This run uses the ASAP7 PDK with modified .lib files. The gates' delay, capacitance and power values were changed, so the results differ from those of the original ASAP7. The other PDK files (.lef, .gds, wire RC) are unchanged.

## src/rtl/qkd_sift_session_ctrl.sv

```systemverilog
// Sequences one sifting session: core reset, raw-record streaming, done wait, QBER/yield verdict.
// Optional QKD_SESSION_STATS_EN adds saturating pass/abort session counters.
module qkd_sift_session_ctrl #(
    parameter int N_RAW        = 40,
    parameter int ADDR_W       = 10,
    parameter int MIN_SIFTED   = 8,
    parameter int QBER_MAX_PCT = 11,
    parameter int TIMEOUT_CYC  = 4096
) (
    input  logic              clk,
    input  logic              rst,
    input  logic              start,
    input  logic              manual_mode,
    output logic              raw_rd_en,
    output logic [ADDR_W-1:0] raw_rd_addr,
    input  logic [3:0]        raw_rd_data,
    output logic              sift_rst,
    output logic              sift_valid,
    output logic              sift_manual_mode,
    output logic              sift_alice_basis,
    output logic              sift_bob_basis,
    output logic              sift_alice_bit,
    output logic              sift_bob_bit,
    input  logic              sift_done,
    input  logic [ADDR_W-1:0] sift_qber_errors,
    input  logic [ADDR_W-1:0] sift_qber_total,
    output logic              busy,
    output logic              session_done,
    output logic              session_pass,
    output logic [1:0]        err_code,
    output logic [ADDR_W-1:0] res_errors,
    output logic [ADDR_W-1:0] res_total,
    output logic [15:0]       pass_cnt,
    output logic [15:0]       abort_cnt
);
    localparam int PW = ADDR_W + 7;
    localparam int TW = $clog2(TIMEOUT_CYC + 1);
    localparam logic [ADDR_W-1:0] LAST_IDX = ADDR_W'(N_RAW - 1);
    localparam logic [TW-1:0]     TO_LAST  = TW'(TIMEOUT_CYC - 1);

    typedef enum logic [2:0] {
        S_IDLE, S_CLEAR, S_FETCH, S_PUSH, S_WAIT, S_EVAL, S_REPORT
    } state_t;

    state_t            state_q, state_d;
    logic [ADDR_W-1:0] idx_q, idx_d;
    logic [ADDR_W-1:0] addr_q, addr_d;
    logic              clr_q, clr_d;
    logic [TW-1:0]     wcnt_q, wcnt_d;
    logic              manual_q, manual_d;
    logic              pass_q, pass_d;
    logic [1:0]        err_q, err_d;
    logic [ADDR_W-1:0] res_err_q, res_err_d;
    logic [ADDR_W-1:0] res_tot_q, res_tot_d;
    logic [PW-1:0]     err_x100, tot_xmax;
    logic              push;

    // 17-bit products are wide enough for 1023*100 without overflow
    assign err_x100 = PW'(res_err_q) * PW'(100);
    assign tot_xmax = PW'(res_tot_q) * PW'(QBER_MAX_PCT);

    always_comb begin
        state_d   = state_q;
        idx_d     = idx_q;
        addr_d    = addr_q;
        clr_d     = clr_q;
        wcnt_d    = wcnt_q;
        manual_d  = manual_q;
        pass_d    = pass_q;
        err_d     = err_q;
        res_err_d = res_err_q;
        res_tot_d = res_tot_q;
        unique case (state_q)
            S_IDLE: begin
                if (start) begin
                    manual_d  = manual_mode;
                    idx_d     = '0;
                    clr_d     = 1'b0;
                    pass_d    = 1'b0;
                    err_d     = 2'd0;
                    res_err_d = '0;
                    res_tot_d = '0;
                    state_d   = S_CLEAR;
                end
            end
            S_CLEAR: begin
                clr_d = 1'b1;
                if (clr_q) begin
                    addr_d  = idx_q;
                    state_d = S_FETCH;
                end
            end
            S_FETCH: state_d = S_PUSH;
            S_PUSH: begin
                idx_d  = idx_q + ADDR_W'(1);
                wcnt_d = '0;
                if (idx_q == LAST_IDX) begin
                    state_d = S_WAIT;
                end else begin
                    addr_d  = idx_q + ADDR_W'(1);
                    state_d = S_FETCH;
                end
            end
            S_WAIT: begin
                // done has priority over a coincident timeout
                if (sift_done) begin
                    res_err_d = sift_qber_errors;
                    res_tot_d = sift_qber_total;
                    state_d   = S_EVAL;
                end else if (wcnt_q == TO_LAST) begin
                    err_d   = 2'd3;
                    state_d = S_REPORT;
                end else begin
                    wcnt_d = wcnt_q + TW'(1);
                end
            end
            S_EVAL: begin
                if (PW'(res_tot_q) < PW'(MIN_SIFTED)) begin
                    err_d = 2'd1;
                end else if (err_x100 > tot_xmax) begin
                    err_d = 2'd2;
                end else begin
                    err_d  = 2'd0;
                    pass_d = 1'b1;
                end
                state_d = S_REPORT;
            end
            S_REPORT: state_d = S_IDLE;
            default:  state_d = S_IDLE;
        endcase
    end

    always_ff @(posedge clk) begin
        if (rst) begin
            state_q   <= S_IDLE;
            idx_q     <= '0;
            addr_q    <= '0;
            clr_q     <= 1'b0;
            wcnt_q    <= '0;
            manual_q  <= 1'b0;
            pass_q    <= 1'b0;
            err_q     <= 2'd0;
            res_err_q <= '0;
            res_tot_q <= '0;
        end else begin
            state_q   <= state_d;
            idx_q     <= idx_d;
            addr_q    <= addr_d;
            clr_q     <= clr_d;
            wcnt_q    <= wcnt_d;
            manual_q  <= manual_d;
            pass_q    <= pass_d;
            err_q     <= err_d;
            res_err_q <= res_err_d;
            res_tot_q <= res_tot_d;
        end
    end

`ifdef QKD_SESSION_STATS_EN
    logic [15:0] pass_cnt_q, pass_cnt_d;
    logic [15:0] abort_cnt_q, abort_cnt_d;

    always_comb begin
        pass_cnt_d  = pass_cnt_q;
        abort_cnt_d = abort_cnt_q;
        if (state_q == S_REPORT) begin
            if (pass_q && pass_cnt_q != 16'hFFFF)
                pass_cnt_d = pass_cnt_q + 16'd1;
            if (!pass_q && abort_cnt_q != 16'hFFFF)
                abort_cnt_d = abort_cnt_q + 16'd1;
        end
    end

    always_ff @(posedge clk) begin
        if (rst) begin
            pass_cnt_q  <= '0;
            abort_cnt_q <= '0;
        end else begin
            pass_cnt_q  <= pass_cnt_d;
            abort_cnt_q <= abort_cnt_d;
        end
    end

    assign pass_cnt  = pass_cnt_q;
    assign abort_cnt = abort_cnt_q;
`else
    assign pass_cnt  = '0;
    assign abort_cnt = '0;
`endif

    assign push             = (state_q == S_PUSH);
    assign busy             = (state_q != S_IDLE);
    assign session_done     = (state_q == S_REPORT);
    assign raw_rd_en        = (state_q == S_FETCH);
    assign raw_rd_addr      = addr_q;
    // core stays in reset for the whole of rst, not just the CLEAR window
    assign sift_rst         = rst | (state_q == S_CLEAR);
    assign sift_valid       = push;
    assign sift_manual_mode = manual_q;
    assign sift_alice_basis = push & raw_rd_data[3];
    assign sift_bob_basis   = push & raw_rd_data[2];
    assign sift_alice_bit   = push & raw_rd_data[1];
    assign sift_bob_bit     = push & raw_rd_data[0];
    assign session_pass     = pass_q;
    assign err_code         = err_q;
    assign res_errors       = res_err_q;
    assign res_total        = res_tot_q;
endmodule

```

## config.mk

```make
export PLATFORM = asap7
export DESIGN_NAME = qkd_sift_session_ctrl
export DESIGN_NICKNAME = d
export VERILOG_FILES = /design/src/rtl/qkd_sift_session_ctrl.sv
export SDC_FILE = /design/constraint.sdc
export NUM_CORES = 1
export LEC_CHECK = 0
export ABC_AREA = 1
export BC_NLDM_LIB_FILES = /design/modified/asap7sc7p5t_AO_RVT_FF_nldm_211120.lib /design/modified/asap7sc7p5t_INVBUF_RVT_FF_nldm_220122.lib /design/modified/asap7sc7p5t_OA_RVT_FF_nldm_211120.lib /design/modified/asap7sc7p5t_SIMPLE_RVT_FF_nldm_211120.lib /design/modified/asap7sc7p5t_SEQ_RVT_FF_nldm_220123.lib
export BUFFER_PORTS_ARGS = -buffer_cell BUFx2_ASAP7_75t_R
export CAP_MARGIN = 20
export CORE_MARGIN = 1.5
export CORE_UTILIZATION = 47
export CORNER = BC
export CTS_CLUSTER_SIZE = 28
export DETAILED_ROUTE_END_ITERATION = 10
export PLACE_DENSITY = 0.82
export SLEW_MARGIN = 20
export SYNTH_ARGS = -nofsm -noshare
export SYNTH_HDL_FRONTEND = slang
export SYNTH_SLANG_ARGS = --single-unit
export TNS_END_PERCENT = 30
```

## constraint.sdc

```tcl
# times in ps, capacitances in fF
create_clock -name clk -period 420 [get_ports clk]
set_clock_uncertainty 15 [all_clocks]
set_input_delay 105 -clock clk [delete_from_list [all_inputs] [get_ports clk]]
set_output_delay 105 -clock clk [all_outputs]
set_load 1 [all_outputs]
```

## asap7_excerpts/config.mk

```make
# Excerpt of asap7/config.mk
# A value set with ?= is a default, which the design's own settings replace.
export DONT_USE_CELLS          = *x1p*_ASAP7* *xp*_ASAP7*
export DONT_USE_CELLS          += SDF* ICG*
export IO_PLACER_H             ?= M4
export IO_PLACER_V             ?= M5
export PLACE_DENSITY ?= 0.60
export MIN_ROUTING_LAYER       ?= M2
export MIN_CLK_ROUTING_LAYER   ?= M4
export MAX_ROUTING_LAYER       ?= M7
```

## asap7_excerpts/tech.lef

```lef
# Excerpt of asap7/lef/asap7_tech_1x_201209.lef
LAYER M2
  TYPE ROUTING ;
  DIRECTION HORIZONTAL ;
  WIDTH 0.018 ;
  PITCH 0.045 0.036 ;
END M2
LAYER M3
  TYPE ROUTING ;
  DIRECTION VERTICAL ;
  PITCH 0.036 ;
  WIDTH 0.018 ;
END M3
LAYER M4
  TYPE ROUTING ;
  DIRECTION HORIZONTAL ;
  PITCH 0.048 ;
  WIDTH 0.024 ;
END M4
LAYER M5
  TYPE ROUTING ;
  DIRECTION VERTICAL ;
  PITCH 0.048 ;
  WIDTH 0.024 ;
END M5
LAYER M6
  TYPE ROUTING ;
  DIRECTION HORIZONTAL ;
  PITCH 0.064 ;
  WIDTH 0.032 ;
END M6
LAYER M7
  TYPE ROUTING ;
  DIRECTION VERTICAL ;
  PITCH 0.064 ;
  WIDTH 0.032 ;
  TYPE ROUTING ;
  DIRECTION VERTICAL ;
END M7
# Excerpt of asap7/lef/asap7sc7p5t_28_R_1x_220121a.lef
SITE asap7sc7p5t
  CLASS CORE ;
  SIZE 0.054 BY 0.270 ;
END asap7sc7p5t
```

## asap7_excerpts/setRC.tcl

```tcl
# Excerpt of asap7/setRC.tcl
# Resistance in kohm and capacitance in fF, per um of wire. Final timing uses extracted values instead.
set_layer_rc -layer M2 -resistance 4.62311E-02 -capacitance 1.84542E-01
set_layer_rc -layer M3 -resistance 3.63251E-02 -capacitance 1.53955E-01
set_layer_rc -layer M4 -resistance 2.03083E-02 -capacitance 1.89434E-01
set_layer_rc -layer M5 -resistance 1.93005E-02 -capacitance 1.71593E-01
set_layer_rc -layer M6 -resistance 1.18619E-02 -capacitance 1.76146E-01
set_layer_rc -layer M7 -resistance 1.25311E-02 -capacitance 1.47030E-01
set_wire_rc -signal -resistance 3.23151E-02 -capacitance 1.73323E-01
set_wire_rc -clock -resistance 5.13971E-02 -capacitance 1.44549E-01
```

## asap7_excerpts/modified/cells.lib

```liberty
/* modified .lib: these are not the original PDK's values */
/* Excerpt of the modified library that the flow read. It holds, for a selection of cell families,
   the type with the most total area after synthesis of run 1. Some cells of the worst setup path
   after synthesis of run 1 are included. Delay tables are given for some arcs of that path, cut to
   the rows and columns near its slews and loads. Further tables are examples, with their first few
   index points only. All files have the units and conditions of the first. Everything else is left
   out. */
/* /design/modified/asap7sc7p5t_AO_RVT_FF_nldm_211120.lib (modified) */
library (asap7sc7p5t_AO_RVT_FF_nldm_211120) {
  delay_model : table_lookup;
  capacitive_load_unit (1,ff);
  leakage_power_unit : "1pW";
  time_unit : "1ps";
  voltage_unit : "1V";
  nom_voltage : 0.77;
  lu_table_template (delay_template_7x7_x1) {
    variable_1 : input_net_transition;
    variable_2 : total_output_net_capacitance;
  }
  power_lut_template (power_template_7x7_x1) {
    variable_1 : input_transition_time;
    variable_2 : total_output_net_capacitance;
  }
  cell (AO21x1_ASAP7_75t_R) {
    area : 0.08748;
    leakage_power () {
      value : 163.21;
    }
    pin (Y) {
      direction : output;
      function : "(A1 * A2) + (B)";
      timing () {
        related_pin : "A2";
        timing_sense : positive_unate;
        timing_type : combinational;
        cell_fall (delay_template_7x7_x1) {
          index_1 ("10, 20");
          index_2 ("1.44, 2.88");
          values ( \
            "10.5754, 12.908", \
            "12.2038, 14.5562" \
          );
        }
      }
      internal_power () {
        related_pin : "B";
        when : "(!A1 * !A2)";
        rise_power (power_template_7x7_x1) {
          index_1 ("5, 10, 20");
          index_2 ("0.72, 1.44");
          values ( \
            "0.104633, 0.109555", \
            "0.0996089, 0.103659", \
            "0.0966672, 0.100339" \
          );
        }
      }
    }
    pin (A1) {
      direction : input;
      capacitance : 0.725409;
    }
    pin (A2) {
      direction : input;
      capacitance : 0.741982;
    }
    pin (B) {
      direction : input;
      capacitance : 0.742322;
    }
  }
}
/* /design/modified/asap7sc7p5t_INVBUF_RVT_FF_nldm_220122.lib (modified) */
library (asap7sc7p5t_INVBUF_RVT_FF_nldm_211120) {
  lu_table_template (delay_template_7x7_x1) {
    variable_1 : input_net_transition;
    variable_2 : total_output_net_capacitance;
  }
  cell (BUFx2_ASAP7_75t_R) {
    area : 0.0729;
    leakage_power () {
      value : 192.223;
    }
    pin (Y) {
      direction : output;
      function : "A";
      timing () {
        related_pin : "A";
        timing_sense : positive_unate;
        timing_type : combinational;
        cell_rise (delay_template_7x7_x1) {
          index_1 ("5, 10");
          index_2 ("1.44, 2.88");
          values ( \
            "12.3197, 14.54", \
            "13.8, 16.0146" \
          );
        }
      }
    }
    pin (A) {
      direction : input;
      capacitance : 0.767466;
    }
  }
  cell (INVx1_ASAP7_75t_R) {
    area : 0.04374;
    leakage_power () {
      value : 54.7952;
    }
    pin (Y) {
      direction : output;
      function : "!A";
      timing () {
        related_pin : "A";
        timing_sense : negative_unate;
        timing_type : combinational;
        cell_rise (delay_template_7x7_x1) {
          index_1 ("5, 10, 20");
          index_2 ("0.72, 1.44");
          values ( \
            "4.06697, 5.61338", \
            "5.22433, 6.9302", \
            "6.86221, 9.12813" \
          );
        }
      }
    }
    pin (A) {
      direction : input;
      capacitance : 0.752088;
    }
  }
}
/* /design/modified/asap7sc7p5t_OA_RVT_FF_nldm_211120.lib (modified) */
library (asap7sc7p5t_OA_RVT_FF_nldm_211120) {
  lu_table_template (delay_template_7x7_x1) {
    variable_1 : input_net_transition;
    variable_2 : total_output_net_capacitance;
  }
  power_lut_template (power_template_7x7_x1) {
    variable_1 : input_transition_time;
    variable_2 : total_output_net_capacitance;
  }
  cell (OAI21x1_ASAP7_75t_R) {
    area : 0.11664;
    leakage_power () {
      value : 128.204;
    }
    pin (Y) {
      direction : output;
      function : "(!A1 * !A2) + (!B)";
      timing () {
        related_pin : "A1";
        timing_sense : negative_unate;
        timing_type : combinational;
        cell_fall (delay_template_7x7_x1) {
          index_1 ("5, 10");
          index_2 ("0.72, 1.44");
          values ( \
            "3.22566, 4.08546", \
            "3.64556, 4.59385" \
          );
        }
      }
      internal_power () {
        related_pin : "B";
        when : "(!A1 * A2)";
        rise_power (power_template_7x7_x1) {
          index_1 ("5, 10, 20");
          index_2 ("0.72, 1.44");
          values ( \
            "0.372115, 0.37931", \
            "0.363494, 0.367836", \
            "0.363597, 0.366892" \
          );
        }
      }
    }
    pin (A1) {
      direction : input;
      capacitance : 1.4127;
    }
    pin (A2) {
      direction : input;
      capacitance : 1.22997;
    }
    pin (B) {
      direction : input;
      capacitance : 1.57193;
    }
  }
}
/* /design/modified/asap7sc7p5t_SIMPLE_RVT_FF_nldm_211120.lib (modified) */
library (asap7sc7p5t_SIMPLE_RVT_FF_nldm_250407) {
  lu_table_template (delay_template_7x7) {
    variable_1 : input_net_transition;
    variable_2 : total_output_net_capacitance;
  }
  cell (AND3x1_ASAP7_75t_R) {
    area : 0.08748;
    cell_leakage_power : 119.292;
    leakage_power () {
      value : 119.292;
    }
    pin (Y) {
      direction : output;
      function : "(A * B * C)";
      timing () {
        related_pin : "A";
        timing_sense : positive_unate;
        timing_type : combinational;
        cell_rise (delay_template_7x7) {
          index_1 ("5, 10, 20");
          index_2 ("0.72, 1.44");
          values ( \
            "9.94133, 11.557", \
            "10.7339, 12.3406", \
            "12.3049, 13.9201" \
          );
        }
      }
    }
    pin (A) {
      direction : input;
      capacitance : 0.881985;
    }
    pin (B) {
      direction : input;
      capacitance : 0.826803;
    }
    pin (C) {
      direction : input;
      capacitance : 0.871313;
    }
  }
  cell (FAx1_ASAP7_75t_R) {
    area : 0.20412;
    cell_leakage_power : 193.422;
    leakage_power () {
      value : 193.422;
    }
    pin (CON) {
      direction : output;
      function : "(!A * !B) + (!A * !CI) + (!B * !CI)";
    }
    pin (SN) {
      direction : output;
      function : "(A * B * !CI) + (A * !B * CI) + (!A * B * CI) + (!A * !B * !CI)";
      timing () {
        related_pin : "CI";
        timing_sense : non_unate;
        timing_type : combinational;
        cell_fall (delay_template_7x7) {
          index_1 ("5, 10, 20");
          index_2 ("2.88, 5.76");
          values ( \
            "41.6536, 69.4942", \
            "42.8241, 70.7371", \
            "45.2076, 73.1699" \
          );
        }
      }
    }
    pin (A) {
      direction : input;
      capacitance : 2.28847;
    }
    pin (B) {
      direction : input;
      capacitance : 2.51102;
    }
    pin (CI) {
      direction : input;
      capacitance : 1.84944;
    }
  }
  cell (NAND2x1_ASAP7_75t_R) {
    area : 0.08748;
    cell_leakage_power : 100.041;
    leakage_power () {
      value : 100.041;
    }
    pin (Y) {
      direction : output;
      function : "(!A) + (!B)";
      timing () {
        related_pin : "A";
        timing_sense : negative_unate;
        timing_type : combinational;
        cell_rise (delay_template_7x7) {
          index_1 ("5, 10, 20");
          index_2 ("0.72, 1.44, 2.88");
          values ( \
            "5.35091, 6.73247, 9.41802", \
            "6.48185, 7.87166, 10.5755", \
            "8.48307, 10.1367, 12.9472" \
          );
        }
      }
    }
    pin (A) {
      direction : input;
      capacitance : 1.44583;
    }
    pin (B) {
      direction : input;
      capacitance : 1.44794;
    }
  }
  cell (NOR2x1_ASAP7_75t_R) {
    area : 0.08748;
    cell_leakage_power : 55.9649;
    leakage_power () {
      value : 55.9649;
    }
    pin (Y) {
      direction : output;
      function : "(!A * !B)";
      timing () {
        related_pin : "A";
        timing_sense : negative_unate;
        timing_type : combinational;
        cell_fall (delay_template_7x7) {
          index_1 ("10, 20");
          index_2 ("1.44, 2.88, 5.76");
          values ( \
            "7.19362, 9.61842, 14.3658", \
            "9.13696, 11.8187, 16.5953" \
          );
        }
      }
    }
    pin (A) {
      direction : input;
      capacitance : 1.10033;
    }
    pin (B) {
      direction : input;
      capacitance : 1.11523;
    }
  }
  cell (OR2x2_ASAP7_75t_R) {
    area : 0.08748;
    cell_leakage_power : 154.859;
    leakage_power () {
      value : 154.859;
    }
    pin (Y) {
      direction : output;
      function : "(A) + (B)";
    }
    pin (A) {
      direction : input;
      capacitance : 0.67746;
    }
    pin (B) {
      direction : input;
      capacitance : 0.67501;
    }
  }
  cell (OR4x1_ASAP7_75t_R) {
    area : 0.10206;
    pin (Y) {
      direction : output;
      function : "(A) + (B) + (C) + (D)";
      timing () {
        related_pin : "D";
        timing_sense : positive_unate;
        timing_type : combinational;
        cell_fall (delay_template_7x7) {
          index_1 ("5, 10, 20");
          index_2 ("0.72, 1.44, 2.88");
          values ( \
            "15.0317, 16.7295, 19.5066", \
            "15.5007, 17.1973, 19.9715", \
            "16.3894, 18.0906, 20.8647" \
          );
        }
      }
    }
    pin (A) {
      direction : input;
      capacitance : 0.775177;
    }
    pin (B) {
      direction : input;
      capacitance : 0.724101;
    }
    pin (C) {
      direction : input;
      capacitance : 0.722554;
    }
    pin (D) {
      direction : input;
      capacitance : 0.743923;
    }
  }
  cell (TIELOx1_ASAP7_75t_R) {
    area : 0.04374;
    cell_leakage_power : 3.2411;
    leakage_power () {
      value : 3.2411;
    }
    pin (L) {
      direction : output;
      function : "0";
    }
  }
  cell (XOR2x2_ASAP7_75t_R) {
    area : 0.16038;
    cell_leakage_power : 263.392;
    leakage_power () {
      value : 263.392;
    }
    pin (Y) {
      direction : output;
      function : "(A * !B) + (!A * B)";
      timing () {
        related_pin : "B";
        timing_sense : non_unate;
        timing_type : combinational;
        cell_rise (delay_template_7x7) {
          index_1 ("40, 80");
          index_2 ("1.44, 2.88");
          values ( \
            "30.8142, 33.2692", \
            "36.8829, 39.3412" \
          );
        }
      }
    }
    pin (A) {
      direction : input;
      capacitance : 1.22487;
    }
    pin (B) {
      direction : input;
      capacitance : 1.33054;
    }
  }
}
/* /design/modified/asap7sc7p5t_SEQ_RVT_FF_nldm_220123.lib (modified) */
library (asap7sc7p5t_SEQ_RVT_FF_nldm_220123) {
  lu_table_template (delay_template_7x7) {
    variable_1 : input_net_transition;
    variable_2 : total_output_net_capacitance;
  }
  power_lut_template (passive_power_template_7x1) {
    variable_1 : input_transition_time;
  }
  cell (DFFHQNx1_ASAP7_75t_R) {
    area : 0.2916;
    leakage_power () {
      value : 250.159;
    }
    pin (QN) {
      direction : output;
      function : "IQN";
      timing () {
        related_pin : "CLK";
        timing_sense : non_unate;
        timing_type : rising_edge;
        cell_rise (delay_template_7x7) {
          index_1 ("5, 10");
          index_2 ("5.76, 11.52");
          values ( \
            "52.166, 68.2839", \
            "53.7414, 69.8725" \
          );
        }
      }
    }
    pin (CLK) {
      direction : input;
      capacitance : 0.54289;
      internal_power () {
        when : "(!D * !QN)";
        fall_power (passive_power_template_7x1) {
          index_1 ("5, 10, 20");
          values ( \
            "0.540154, 0.535794, 0.531913" \
          );
        }
      }
    }
    pin (D) {
      direction : input;
      capacitance : 0.646204;
    }
    ff (IQN,IQNN) {
      clocked_on : "CLK";
      next_state : "!D";
    }
  }
}
```

Results with the modified .lib:
The excerpt's cells in the synthesized netlist of run 1
{ "synth_cells_by_type": {"columns": ["cell_type", "n", "area_um2"], "rows": [
  ["DFFHQNx1", 61, 17.788],
  ["AO21x1", 66, 5.774],
  ["OAI21x1", 47, 5.482],
  ["NOR2x1", 57, 4.986],
  ["INVx1", 89, 3.893],
  ["AND3x1", 43, 3.762],
  ["BUFx2", 47, 3.426],
  ["NAND2x1", 35, 3.062],
  ["XOR2x2", 18, 2.887],
  ["FAx1", 10, 2.041],
  ["OR2x2", 10, 0.875],
  ["OR4x1", 8, 0.816],
  ["TIELOx1", 1, 0.044],
  ["other types (31)", 219, 25.355],
  ["all cells", 711, 80.190]
]} }

Slew, load and delay along the worst setup path after synthesis of run 1
No wires, ideal clock.
{ "synth_path_start": {"path_kind": "flip-flop to flip-flop", "launch_clock_arrival_ps": 0.0} }
{ "synth_path_arcs": {"columns": ["cell_type", "pins", "edge_in_out", "input_slew_ps", "fanout", "load_cap_fF", "arc_delay_ps"], "rows": [
  ["DFFHQNx1", "CLK->QN", "rise->rise", 0.0, 5, 6.33, 52.2],
  ["XOR2x2", "B->Y", "rise->rise", 45.6, 1, 1.85, 32.4],
  ["FAx1", "CI->SN", "rise->fall", 10.1, 3, 3.88, 52.6],
  ["XOR2x2", "B->Y", "fall->rise", 47.3, 2, 2.19, 33.2],
  ["NOR2x1", "A->Y", "rise->fall", 11.3, 2, 2.19, 8.7],
  ["AO21x1", "A2->Y", "fall->fall", 11.1, 2, 1.94, 11.6],
  ["AO21x1", "A1->Y", "fall->fall", 8.2, 1, 1.13, 10.2],
  ["XNOR2x2", "B->Y", "fall->fall", 5.6, 2, 2.20, 18.9],
  ["INVx1", "A->Y", "fall->rise", 9.9, 1, 1.41, 6.8],
  ["OAI21x1", "A1->Y", "rise->fall", 8.8, 1, 1.40, 4.4],
  ["OAI21x1", "A1->Y", "fall->rise", 6.2, 1, 1.27, 5.3],
  ["AOI21x1", "A2->Y", "rise->fall", 7.5, 2, 2.14, 5.9],
  ["OR4x1", "D->Y", "fall->fall", 9.0, 1, 1.28, 16.7],
  ["AOI21x1", "A2->Y", "fall->rise", 7.6, 1, 0.65, 5.0]
]} }
{ "synth_capture": {"arrival_time_ps": 263.8, "required_time_ps": 389.5, "setup_slack_ps": 125.7} }

Results with the modified .lib:
==> summary.txt, run 1 <==
Layout
  • Layout area overhead: 7.55%
  • Antenna cells: 0
  • Share of cells above drive strength 1: 0.336
  • NumNets Final: around 800

Run
  • Max-cap violation count: 0

Status
  • Outcome: completed

STA
  • TNS Setup: 0 ps
  • RSZ-0062 raised after global routing: false
  • Minimum clock period: about 330 ps
  • Final Hold Vio Count: 0
  • Final Max Slew Viols: 0
  • FMAX: between 3000 and 4000 MHz
  • Final Cycle Share: 0.783
  • Worst-margin pin slew: about 130 ps
  • Final setup violation count: 0
  • Max-slew headroom: 0.593
  • PnR worst setup slack: just over 90 ps
  • Hold_ws: around 20 ps

Setup path
  • Cell Chain, Critical Path: INVx2 -> AND3x1 -> BUFx2
  • Worst R2R Setup Slack: 110 ps
  • Crit. End Element: primary output
  • Crit-path slowest cell: DFFHQNx1
  • Crit Path Category: register to primary output
  • CP arrival: 209 ps
  • Worst setup SP type: register
  • Worst-path fanout max: 17
  • Delay of the slowest cell on the worst path: between 60 and 70 ps
  • Worst Path Required: 300 ps
  • R2R cell count: 14

Drt
  • ANT nets after route: 0
  • DR WL/cell: ~1.8 microns
  • Final WL: 1.56 mm
  • Via count: about 6000
  • Remaining DRCs: 0
  • Drt pass-1 iters: 4
  • Vias per inst: between 6 and 7
  • First DRT Iteration DRCs: approximately 110

Floorplanning
  • Die W: approximately 16 microns
  • Ports: 104
  • Initial Utilization: 0.486
  • Core footprint: between 150 and 200 sq um
  • Die Y: between 15 and 20 microns
  • Die ar.: roughly 260 sq um
  • Row count: 47

Placement
  • Placement Setup Slack: 111 ps
  • IO Port Bufs: a little over 70
  • Post-DP HPWL: 1.26 mm
  • Routability cong.: approximately 0.54

Power and ir drop
  • Leakage power: about 94 nW
  • PD cells: around 16000 nW/um^2
  • Peak supply drop: 3270 uV

Clocking
  • # clock sinks: 61
  • Worst skew pair latency: 48 ps
  • Clock buffer depth: 2
  • Hold_buf cts: 0
  • Clock slew at reported path FFs: 17 ps
  • Setup Fix Bufs, Post-CTS: 0
  • H-tree levels: 3
  • Root buf cell: BUFx4
  • CTS Buf Count: 9
  • Post_cts resized: 0
  • CTS tree: built

Synth
  • Cells after Synth: between 700 and 800
  • Share of the synthesized area in the top cell type: 0.222
  • Avg Cell Area, Syn: around 0.11 sq um
  • Sequential area share after synthesis: 0.222
  • Largest cells by area after synthesis: DFFHQNx1 (22%), AO21x1 (7.2%), OAI21x1 (6.8%)
  • Ys Warns: 1
  • Yosys top cell by area: DFFHQNx1
  • Area of the mapped netlist: about 80 sq um
  • Yosys cell types: 44
  • #FFs+latches synth: 61

Worst hold path
  • Hold path depth: 1
  • Hold Crit Class: register to register

Global routing
  • GRT Total Usage: 0.0733
  • Remaining Overflow, GRT: 0
  • First-pass GRT wire length: approximately 2.6 mm
  • Largest net degree at the start of global routing: 45
  • Vias in the first global route: ~5500
[kinds of logic after synthesis]
| group | share of synthesized area |
|---|---|
| flip-flops | 0.222 |
| AO/OA/AOI/OAI | 0.303 |
| XOR/XNOR | 0.0460 |
| other | 0.000545 |
| buffers and inverters | 0.134 |
| AND/OR/NAND/NOR | 0.267 |
| adder cells (fa/ha/maj) | 0.0271 |
[layer usage]
layer | GRT usage | up-vias | wire length (microns) | share of wire
M7 | 0 | - | 0 | 0
M6 | 0 | 0 | 0 | 0
M5 | 0.0222 | 0 | 71 | 0.046
M4 | 0.0206 | 91 | 127 | 0.082
M3 | 0.160 | 299 | 809 | 0.52
M2 | 0.150 | 3077 | 549 | 0.35
M1 | - | 2377 | - | -
[layout make-up]
type | instances | area, sq um
Tie cell | 32 | 1.40
Timing Repair Buffer | 72 | 5.32
Clock inverter | 4 | 0.335
Tap cell | 94 | 2.74
Clock buffer | 12 | 1.71
Fill cell | 854 | 78.9
Sequential cell | 61 | 17.8
Multi-Input combinational cell | 480 | 51.6
Inverter | 109 | 5.37
[state kept, by name (all words and copies together), names as in the netlist]
name              flops
idx_q                10
clr_q                 1
wcnt_q               13
state_q               3
sift_manual_mode      1
raw_rd_addr          10
res_errors           10
err_code              2
session_pass          1
res_total            10
[critical path, delay by kind of cell, from the launching register on]
family        cells  cell delay [ps]
buf+inv           2               50
simple gates      1               46
flops             1               64
[synthesized netlist by cell type (all sizes together)]
library cell  count
NOR2             69
OAI21            47
AOI211            4
MAJ               1
OR3               1
AND3             44
AOI221            3
OA21             35
AO22              2
OA211            26
TIELO             1
AOI21            34
AND2             35
AO221             1
XOR2             18
AO21             68
NAND3             3
OAI22             2
AND4              3
BUF              60
AND5              2
OR4               8
NAND2            41
OR2              10
FA               10
INV             109
OR5               2
AOI22             2
XNOR2             5
NOR3              4
DFFHQN           61
[power breakdown]
group / total [mW] / switching, mW / internal, mW
sequential: 0.275 / 0.0692 / 0.206
combinational: 0.828 / 0.480 / 0.349
clock: 0.238 / 0.101 / 0.136
total: 1.34 / 0.650 / 0.691
[cells in the final DEF, fill, tap and decap left out, types with 4 or more instances in the layout]
master    synthesis  layout
AND2x2           33      33
AND3x1           43      43
AO21x1           66      66
AOI211x1          4       4
AOI21x1          34      34
BUFx2            47      71
BUFx4             0       9
DFFHQNx1         61      61
FAx1             10      10
INVx1            89      89
INVx2            12      12
INVx3             3       5
INVx4             3       4
NAND2x1          35      35
NAND2x2           6       6
NOR2x1           57      57
NOR2x2           12      12
NOR3x1            4       4
OA211x2          26      26
OA21x2           35      35
OAI21x1          47      47
OR2x2            10      10
OR4x1             8       8
TIELOx1           1      32
XNOR2x2           5       5
XOR2x2           18      18
[path summary, 6_finish.rpt]
check                      from           end
setup / recovery     state_q[1]    sift_valid
hold / removal       wcnt_q[12]    wcnt_q[12]
setup reg to reg  res_errors[2]  session_pass
hold reg to reg      wcnt_q[12]    wcnt_q[12]
[through the flow]
stage | power, mW | cell area [sq um] | cells | util
global route | 1.39 | 86.2 | 864 | 0.522
detailed placement | 1.11 | 84.1 | 847 | 0.509
global placement | 1.10 | 84.1 | 847 | 0.509
CTS | 1.34 | 86.1 | 863 | 0.521
floorplan | 1.05 | 81.5 | 742 | -
finish | 1.34 | 86.2 | 864 | 0.522
Note: power is estimated with default switching activity, not from simulation.
==> run 2: changes to the inputs <==
Settings changed: ABC_AREA 1 to 0, PLACE_DENSITY 0.82 to 0.84.
Clock period 420 ps to 300 ps, I/O delays scaled along.
Results with the modified .lib:
==> run 2 against run 1 <==
  * The flow now finishes with violations (negative setup slack)
  * Highest routed layer unchanged
  * Clock power grew 13%
  * Synthesized cell count shrank 0.28%
  * Utilization grew 1.5 points
==> summary.txt, run 2 <==
Status
  • Outcome: finished with violations (was completed)
  • Failing checks: negative setup slack

Drt
  • Drt pass-1 iters: 4 (unchanged)
  • Remaining DRCs: 0 (unchanged)
  • DR top layer: M5 (unchanged)
  • DR WL/cell: 1.82 microns (was 1.80 microns)
  • Via count: 6289 (was 5844)
  • DR WL M3: 785 microns (was 809 microns)
  • Final WL: 1.63 mm (was 1.56 mm)
  • Wire length on M4: 164 microns (was 127 microns)
  • First DRT Iteration DRCs: 209 (was 112)
  • ANT nets after route: 0 (unchanged)
  • Routed length on M2: 611 microns (was 549 microns)
  • Vias per inst: 7.00 (was 6.76)

Global routing
  • First-pass GRT wire length: 2.63 mm (was 2.56 mm)
  • Largest net degree at the start of global routing: 38 (was 45)
  • Remaining Overflow, GRT: 0 (unchanged)
  • GRT Total Usage: 0.0744 (was 0.0733)
  • Vias in the first global route: 5733 (was 5486)

STA
  • Final setup violation count: 2 (was 0)
  • Hold_ws: 19.3 ps (was 20.1 ps)
  • Max-slew headroom: 0.731 (was 0.593)
  • RSZ-0062 raised after global routing: true (was false)
  • TNS Setup: -16.8 ps (was 0 ps)
  • Worst-margin pin slew: 86.0 ps (was 130 ps)
  • FMAX: 3230 MHz
  • Final Cycle Share: 1.03
  • Minimum clock period: 309 ps
  • Final Max Slew Viols: 0 (unchanged)
  • PnR worst setup slack: -9.35 ps (was 91.0 ps)
  • Final Hold Vio Count: 0 (unchanged)

Synth
  • #FFs+latches synth: 61 (unchanged)
  • Share of the synthesized area in the top cell type: 0.217 (was 0.222)
  • Most numerous cell in the Yosys netlist: INVx1 (unchanged)
  • Sequential area share after synthesis: 0.217 (was 0.222)
  • Cells after Synth: 709 (was 711)
  • Compound-cell area share of the yosys netlist: 0.243 (was 0.303)
  • Xor-xnor portion of the synthesized cell area: 0.0933 (was 0.0460)
  • Post-synth top flop: DFFHQNx1 (unchanged)
  • Area share of fa/ha/maj cells after synthesis: 0.0393 (was 0.0271)
  • Largest cells by area after synthesis: DFFHQNx1 (22%), OA21x2 (5.3%), AND3x1 (5.3%) (was DFFHQNx1 (22%), AO21x1 (7.2%), OAI21x1 (6.8%))
  • Post-synthesis simple-gate area fraction: 0.292 (was 0.267)
  • Largest family of logic cells by synthesized area: simple AND/OR/NAND/NOR gates (was compound AO/OA/AOI/OAI gates)
  • Ys Warns: 1 (unchanged)
  • Avg Cell Area, Syn: 0.116 sq um (was 0.113 sq um)
  • Yosys cell types: 50 (was 44)
  • Async set or reset register ratio after synthesis: 0 (unchanged)
  • Yosys top cell by area: DFFHQNx1 (unchanged)
  • Area of the mapped netlist: 82.1 sq um (was 80.2 sq um)
  • Commonest cells in the netlist: INVx1 (63), DFFHQNx1 (61), BUFx2 (58), AND3x1 (50), OR3x1 (46) (was INVx1 (89), AO21x1 (66), DFFHQNx1 (61), NOR2x1 (57))

Placement
  • IO Port Bufs: 71 (unchanged)
  • Placed insts: 879 (was 847)
  • Placement Setup Slack: -24.9 ps (was 111 ps)
  • Placed Area: 89.5 sq um (was 84.1 sq um)
  • Post-DP HPWL: 1.27 mm (was 1.26 mm)
  • Routability cong.: 0.560 (was 0.541)

Clocking
  • Clock buffer depth: 2 (unchanged)
  • # clock sinks: 61 (unchanged)
  • Worst skew pair latency: 49 ps (was 48 ps)
  • CTS Buf Count: 9 (unchanged)
  • Root buf cell: BUFx4 (unchanged)
  • H-tree levels: 3 (unchanged)
  • Clock slew at reported path FFs: 20 ps (was 17 ps)
  • CTS tree: built (unchanged)
  • Hold_buf cts: 0 (unchanged)

Setup path
  • Reg-to-reg endpoint: err_code[1] (was session_pass)
  • Worst-path fanout max: 7 (was 17)
  • Worst setup SP type: register (unchanged)
  • Critical R2R Launch: res_total[2] (was res_errors[2])
  • Crit-path slowest cell: DFFHQNx2 (was DFFHQNx1)
  • Crit. End Element: register (was primary output)
  • Crit Path Category: register to register (was register to primary output)
  • Cell Chain, Critical Path: BUFx4f -> XOR2x2 -> NOR2x1 -> OA21x2 -> FAx1 -> FAx1 -> MAJx2 -> MAJx2 -> XNOR2x2 -> MAJx2 -> OA21x2 -> AO22x2 -> OA221x2 -> OA222x2 -> OA21x2 (was INVx2 -> AND3x1 -> BUFx2)
  • Capture point of the critical path: err_code[1] (was sift_valid)
  • Delay of the slowest cell on the worst path: 54 ps (was 64 ps)
  • R2R cell count: 15 (was 14)
  • CP Launch Point: res_total[2] (was state_q[1])
  • Worst Path Required: 325 ps (was 300 ps)
  • CP arrival: 334 ps (was 209 ps)
  • Worst R2R Setup Slack: -9 ps (was 110 ps)

Floorplanning
  • Initial Utilization: 0.481 (was 0.486)
  • Core footprint: 171 sq um (was 165 sq um)
  • Die ar.: 263 sq um (was 258 sq um)
  • Die Y: 16.2 microns (was 16.1 microns)
  • Ports: 104 (unchanged)
  • Row count: 48 (was 47)
  • Die W: 16.2 microns (was 16.1 microns)

Layout
  • Fillers: 885 (was 854)
  • Antenna cells: 0 (unchanged)
  • Fin area: 91.6 sq um (was 86.2 sq um)
  • NumNets Final: 836 (was 804)
  • Layout area overhead: 11.7% (was 7.55%)
  • Util after Layout: 0.537 (was 0.522)
  • Share of cells above drive strength 1: 0.418 (was 0.336)
  • Commonest non-fill, non-tap cell in the layout: BUFx2 (was INVx1)
  • Commonest non-fill, non-tap cells in the layout: BUFx2 (71), INVx1 (63), DFFHQNx1 (60) (was INVx1 (89), BUFx2 (71), AO21x1 (66))
  • Fin cells: 898 (was 864)
  • Number of flip-flops in the largest register: 13 (unchanged)
  • Reg with most FFs: wcnt_q (unchanged)

Worst hold path
  • Hold Crit Class: register to register (unchanged)

Power and ir drop
  • Leakage power: 116 nW (was 93.9 nW)
  • PD cells: 6310 nW/um^2 (was 15600 nW/um^2)
  • Total power: 0.579 mW (was 1.34 mW)
  • Peak supply drop: 3250 uV (was 3270 uV)

Run
  • Max-cap violation count: 0 (unchanged)
## run 2: worst max-delay path: cells and delay by family (launching register included)
family,cells,cell delay [ps]
AOI/OAI and AO/OA,6,61
adders and majority gates,5,93
buffers and inverters,1,22
xor gates and xnor gates,2,48
and+or+nand+nor,1,5
DFF,1,54
## run 2: per-layer routing
metal  GRT usage  up-vias
M1             -     2502
M2         0.167     3343
M3         0.146      358
M4        0.0283       86
M5        0.0211        0
M6             0        0
M7             0        -
## run 2: layout make-up
class                           count  area (sq um)  area share
Multi-Input combinational cell    502          54.8       0.598
Sequential cell                    61          17.8       0.194
Timing Repair Buffer              120          9.67       0.105
Inverter                           71          3.32      0.0363
Tap cell                           96          2.80      0.0305
Tie cell                           32          1.40      0.0153
Clock buffer                       10          1.06      0.0116
Clock inverter                      6         0.802     0.00875
## run 2: kinds of logic after synthesis
kind of cell	after synthesis
other	1
xor gates and xnor gates	47
adders and majority gates	19
AOI/OAI and AO/OA	174
DFF	61
buffers and inverters	145
and+or+nand+nor	262
## run 2: timing repair
item / in CTS / in global routing
pin swaps: 3 / 1
setup endpoints to repair: 2 / 2
setup buffers: 3 / 0
resized for setup: 3 / 0
gates cloned: 0 / 0
## run 2: worst min path at each step
stage	startpoint	end	slack (ps)	cells after the start
after CTS	wcnt_q[12]	wcnt_q[12]	19	1
after detailed placement	wcnt_q[12]	wcnt_q[12]	19	1
final	wcnt_q[12]	wcnt_q[12]	19	1
after global routing	wcnt_q[11]	wcnt_q[11]	21	1
after floorplan	wcnt_q[11]	wcnt_q[11]	18	1
after global placement	wcnt_q[11]	wcnt_q[11]	19	1
## run 2: report_power, final
group | total, mW | internal (mW) | switching [mW]
combinational | 0.0741 | 0.0298 | 0.0442
sequential | 0.235 | 0.230 | 0.00444
clock | 0.270 | 0.119 | 0.151
==> run 3: changes to the inputs <==
Settings changed: CORE_UTILIZATION 47 to 53, PLACE_DENSITY 0.84 to 0.92, SETUP_SLACK_MARGIN set to 2.0.
Results with the modified .lib:
==> run 3 against run 2 <==
  * The run still ends with negative setup slack unresolved
  * First-iteration DRC count shrank 8.1%
  * Count of clock-buffer cells in the layout is the same
  * Utilization grew 7.3 points
  * Critical path type unchanged
==> summary.txt, run 3 (synthesis gave the netlist of run 2 again) <==
Status
  • Outcome: finished with violations (unchanged)
  • Failing checks: negative setup slack (unchanged)

Placement
  • Placement Setup Slack: -25.6 ps (was -24.9 ps)
  • Placed insts: 876 (was 879)
  • Post-DP HPWL: 1.28 mm (was 1.27 mm)
  • Routability cong.: 0.550 (was 0.560)
  • IO Port Bufs: 71 (unchanged)

Power and ir drop
  • Peak supply drop: 2750 uV (was 3250 uV)
  • Int Pwr: 0.405 mW (was 0.379 mW)
  • Leakage power: 117 nW (was 116 nW)
  • PD cells: 6660 nW/um^2 (was 6310 nW/um^2)
  • Logic pwr share: 0.121 (was 0.128)
  • Share of power burned in the clock network: 0.495 (was 0.466)
  • Sw frac: 0.339 (was 0.345)
  • Switching power: 0.208 mW (was 0.200 mW)
  • Seq pwr share: 0.383 (was 0.406)

Setup path
  • Critical R2R Launch: res_total[1] (was res_total[2])
  • CP arrival: 338 ps (was 334 ps)
  • Crit. End Element: register (unchanged)
  • Worst R2R Setup Slack: -12 ps (was -9 ps)
  • Crit Path Category: register to register (unchanged)
  • Worst-path fanout max: 2 (was 7)
  • Worst Path Required: 326 ps (was 325 ps)
  • R2R cell count: 14 (was 15)
  • Cell Chain, Critical Path: XOR2x2 -> FAx1 -> INVx1 -> FAx1 -> FAx1 -> MAJx2 -> MAJx2 -> XNOR2x2 -> MAJx2 -> OA21x2 -> AO22x2 -> OA221x2 -> OA222x2 -> OA21x2 (was BUFx4f -> XOR2x2 -> NOR2x1 -> OA21x2 -> FAx1 -> FAx1 -> MAJx2 -> MAJx2 -> XNOR2x2 -> MAJx2 -> OA21x2 -> AO22x2 -> OA221x2 -> OA222x2 -> OA21x2)
  • Delay of the slowest cell on the worst path: 45 ps (was 54 ps)
  • Worst setup SP type: register (unchanged)
  • Crit-path slowest cell: DFFHQNx1 (was DFFHQNx2)
  • Reg-to-reg endpoint: err_code[1] (unchanged)

Layout
  • Fin cells: 895 (was 898)
  • Layout area overhead: 12.1% (was 11.7%)
  • Antenna cells: 0 (unchanged)
  • Reg with most FFs: wcnt_q (unchanged)
  • Util after Layout: 0.609 (was 0.537)
  • Commonest non-fill, non-tap cell in the layout: BUFx2 (unchanged)
  • NumNets Final: 839 (was 836)
  • Fillers: 737 (was 885)
  • Share of cells above drive strength 1: 0.421 (was 0.418)
  • Number of flip-flops in the largest register: 13 (unchanged)
  • Commonest non-fill, non-tap cells in the layout: BUFx2 (71), INVx1 (63), DFFHQNx1 (59) (was BUFx2 (71), INVx1 (63), DFFHQNx1 (60))

Drt
  • Vias per inst: 7.21 (was 7.00)
  • Remaining DRCs: 0 (unchanged)
  • DR WL M3: 870 microns (was 785 microns)
  • Wire length on M4: 158 microns (was 164 microns)
  • ANT nets after route: 0 (unchanged)
  • Final WL: 1.67 mm (was 1.63 mm)
  • DR WL/cell: 1.87 microns (was 1.82 microns)
  • First DRT Iteration DRCs: 192 (was 209)
  • Via count: 6455 (was 6289)
  • Routed length on M2: 562 microns (was 611 microns)
  • Drt pass-1 iters: 4 (unchanged)

Floorplanning
  • Ports: 104 (unchanged)
  • Die W: 15.4 microns (was 16.2 microns)
  • Die ar.: 238 sq um (was 263 sq um)
  • Initial Utilization: 0.544 (was 0.481)
  • Row count: 45 (was 48)
  • Die Y: 15.4 microns (was 16.2 microns)
  • Core footprint: 151 sq um (was 171 sq um)

Clocking
  • Worst skew pair latency: 50 ps (was 49 ps)
  • Clock slew at reported path FFs: 19 ps (was 20 ps)
  • Hold_buf cts: 0 (unchanged)
  • # clock sinks: 61 (unchanged)
  • Root buf cell: BUFx4 (unchanged)
  • Clock buffer depth: 2 (unchanged)
  • CTS Buf Count: 9 (unchanged)
  • CTS tree: built (unchanged)
  • H-tree levels: 3 (unchanged)

STA
  • Worst-margin pin slew: 77.2 ps (was 86.0 ps)
  • FMAX: 3210 MHz (was 3230 MHz)
  • RSZ-0062 raised after global routing: true (unchanged)
  • PnR worst setup slack: -11.7 ps (was -9.35 ps)
  • Final Cycle Share: 1.04 (was 1.03)
  • Max-slew headroom: 0.759 (was 0.731)
  • Minimum clock period: 312 ps (was 309 ps)
  • Final Max Slew Viols: 0 (unchanged)
  • Final Hold Vio Count: 0 (unchanged)
  • Final setup violation count: 2 (unchanged)

Run
  • Max-cap violation count: 0 (unchanged)

Worst hold path
  • Sink of the worst hold path: wcnt_q[11] (was wcnt_q[12])
  • Hold Crit Class: register to register (unchanged)
  • Hold path depth: 1 (unchanged)
  • Hold Startpoint: wcnt_q[11] (was wcnt_q[12])

Global routing
  • Remaining Overflow, GRT: 0 (unchanged)
  • First-pass GRT wire length: 2.68 mm (was 2.63 mm)
  • Vias in the first global route: 5781 (was 5733)
  • GRT Total Usage: 0.0830 (was 0.0744)
  • Largest net degree at the start of global routing: 21 (was 38)
[run 3: worst max-delay path: cells and delay by family, from the launching register on]
| family | cells | cell delay [ps] |
|---|---|---|
| adders and majority gates | 6 | 131 |
| xor gates and xnor gates | 2 | 51 |
| AOI/OAI and AO/OA | 5 | 50 |
| DFF | 1 | 45 |
| buffers and inverters | 1 | 11 |
[run 3: power by group through the flow]
| stage | sequential [mW] | clock, mW | combinational, mW |
|---|---|---|---|
| floorplan | 0.242 | 0 | 0.0641 |
| global placement | 0.244 | 0 | 0.0736 |
| detailed placement | 0.244 | 0 | 0.0739 |
| CTS | 0.235 | 0.305 | 0.0740 |
| global route | 0.235 | 0.316 | 0.0778 |
| finish | 0.235 | 0.303 | 0.0743 |
[run 3: area by class of cell]
cell class	instances	area [sq um]	area share
flip-flops and latches	61	17.8	0.194
clock buffers	10	1.24	0.0135
multi-input cells	502	54.8	0.596
well taps	90	2.62	0.0285
clock inverters	6	0.875	0.00951
inverters	71	3.32	0.0361
tie cells	32	1.40	0.0152
repair buffers	123	9.90	0.108
[run 3: how the worst max path moves through the flow]
stage                         to  slack, ps    startpoint  cells after the start
global route        session_pass        -17  res_total[3]                     14
floorplan            err_code[1]        -51  res_total[3]                     15
global placement     err_code[1]        -20  res_total[3]                     14
detailed placement   err_code[1]        -26  res_total[3]                     14
finish               err_code[1]        -12  res_total[1]                     14
CTS                 session_pass        -10  res_total[1]                     14
[run 3: repair_timing]
item / in CTS / in global routing
resized for setup: 4 / 1
pin swaps: 11 / 1
setup endpoints to repair: 2 / 6
cloned: 0 / 0
setup buffers: 2 / 1
[run 3: stage by stage]
| stage | power, mW | hold slack [ps] | TNS (ps) | instance area [sq um] |
|---|---|---|---|---|
| detailed placement | 0.318 | 19.2 | -49.5 | 89.5 |
| CTS | 0.614 | 19.7 | -19.3 | 91.9 |
| global placement | 0.317 | 18.8 | -37.2 | 89.5 |
| floorplan | 0.306 | 18.0 | -98.9 | 83.4 |
| finish | 0.613 | 19.6 | -23.3 | 92.0 |
| global route | 0.629 | 19.3 | -34.7 | 92.0 |
[run 3: per-layer routing]
metal / vias up / GRT usage / share of wire
M1: 2505 / - / -
M6: 0 / 0 / 0.0012
M7: - / 0 / 0
M3: 433 / 0.175 / 0.52
M5: 2 / 0.0262 / 0.047
M2: 3416 / 0.174 / 0.34
M4: 99 / 0.0255 / 0.095
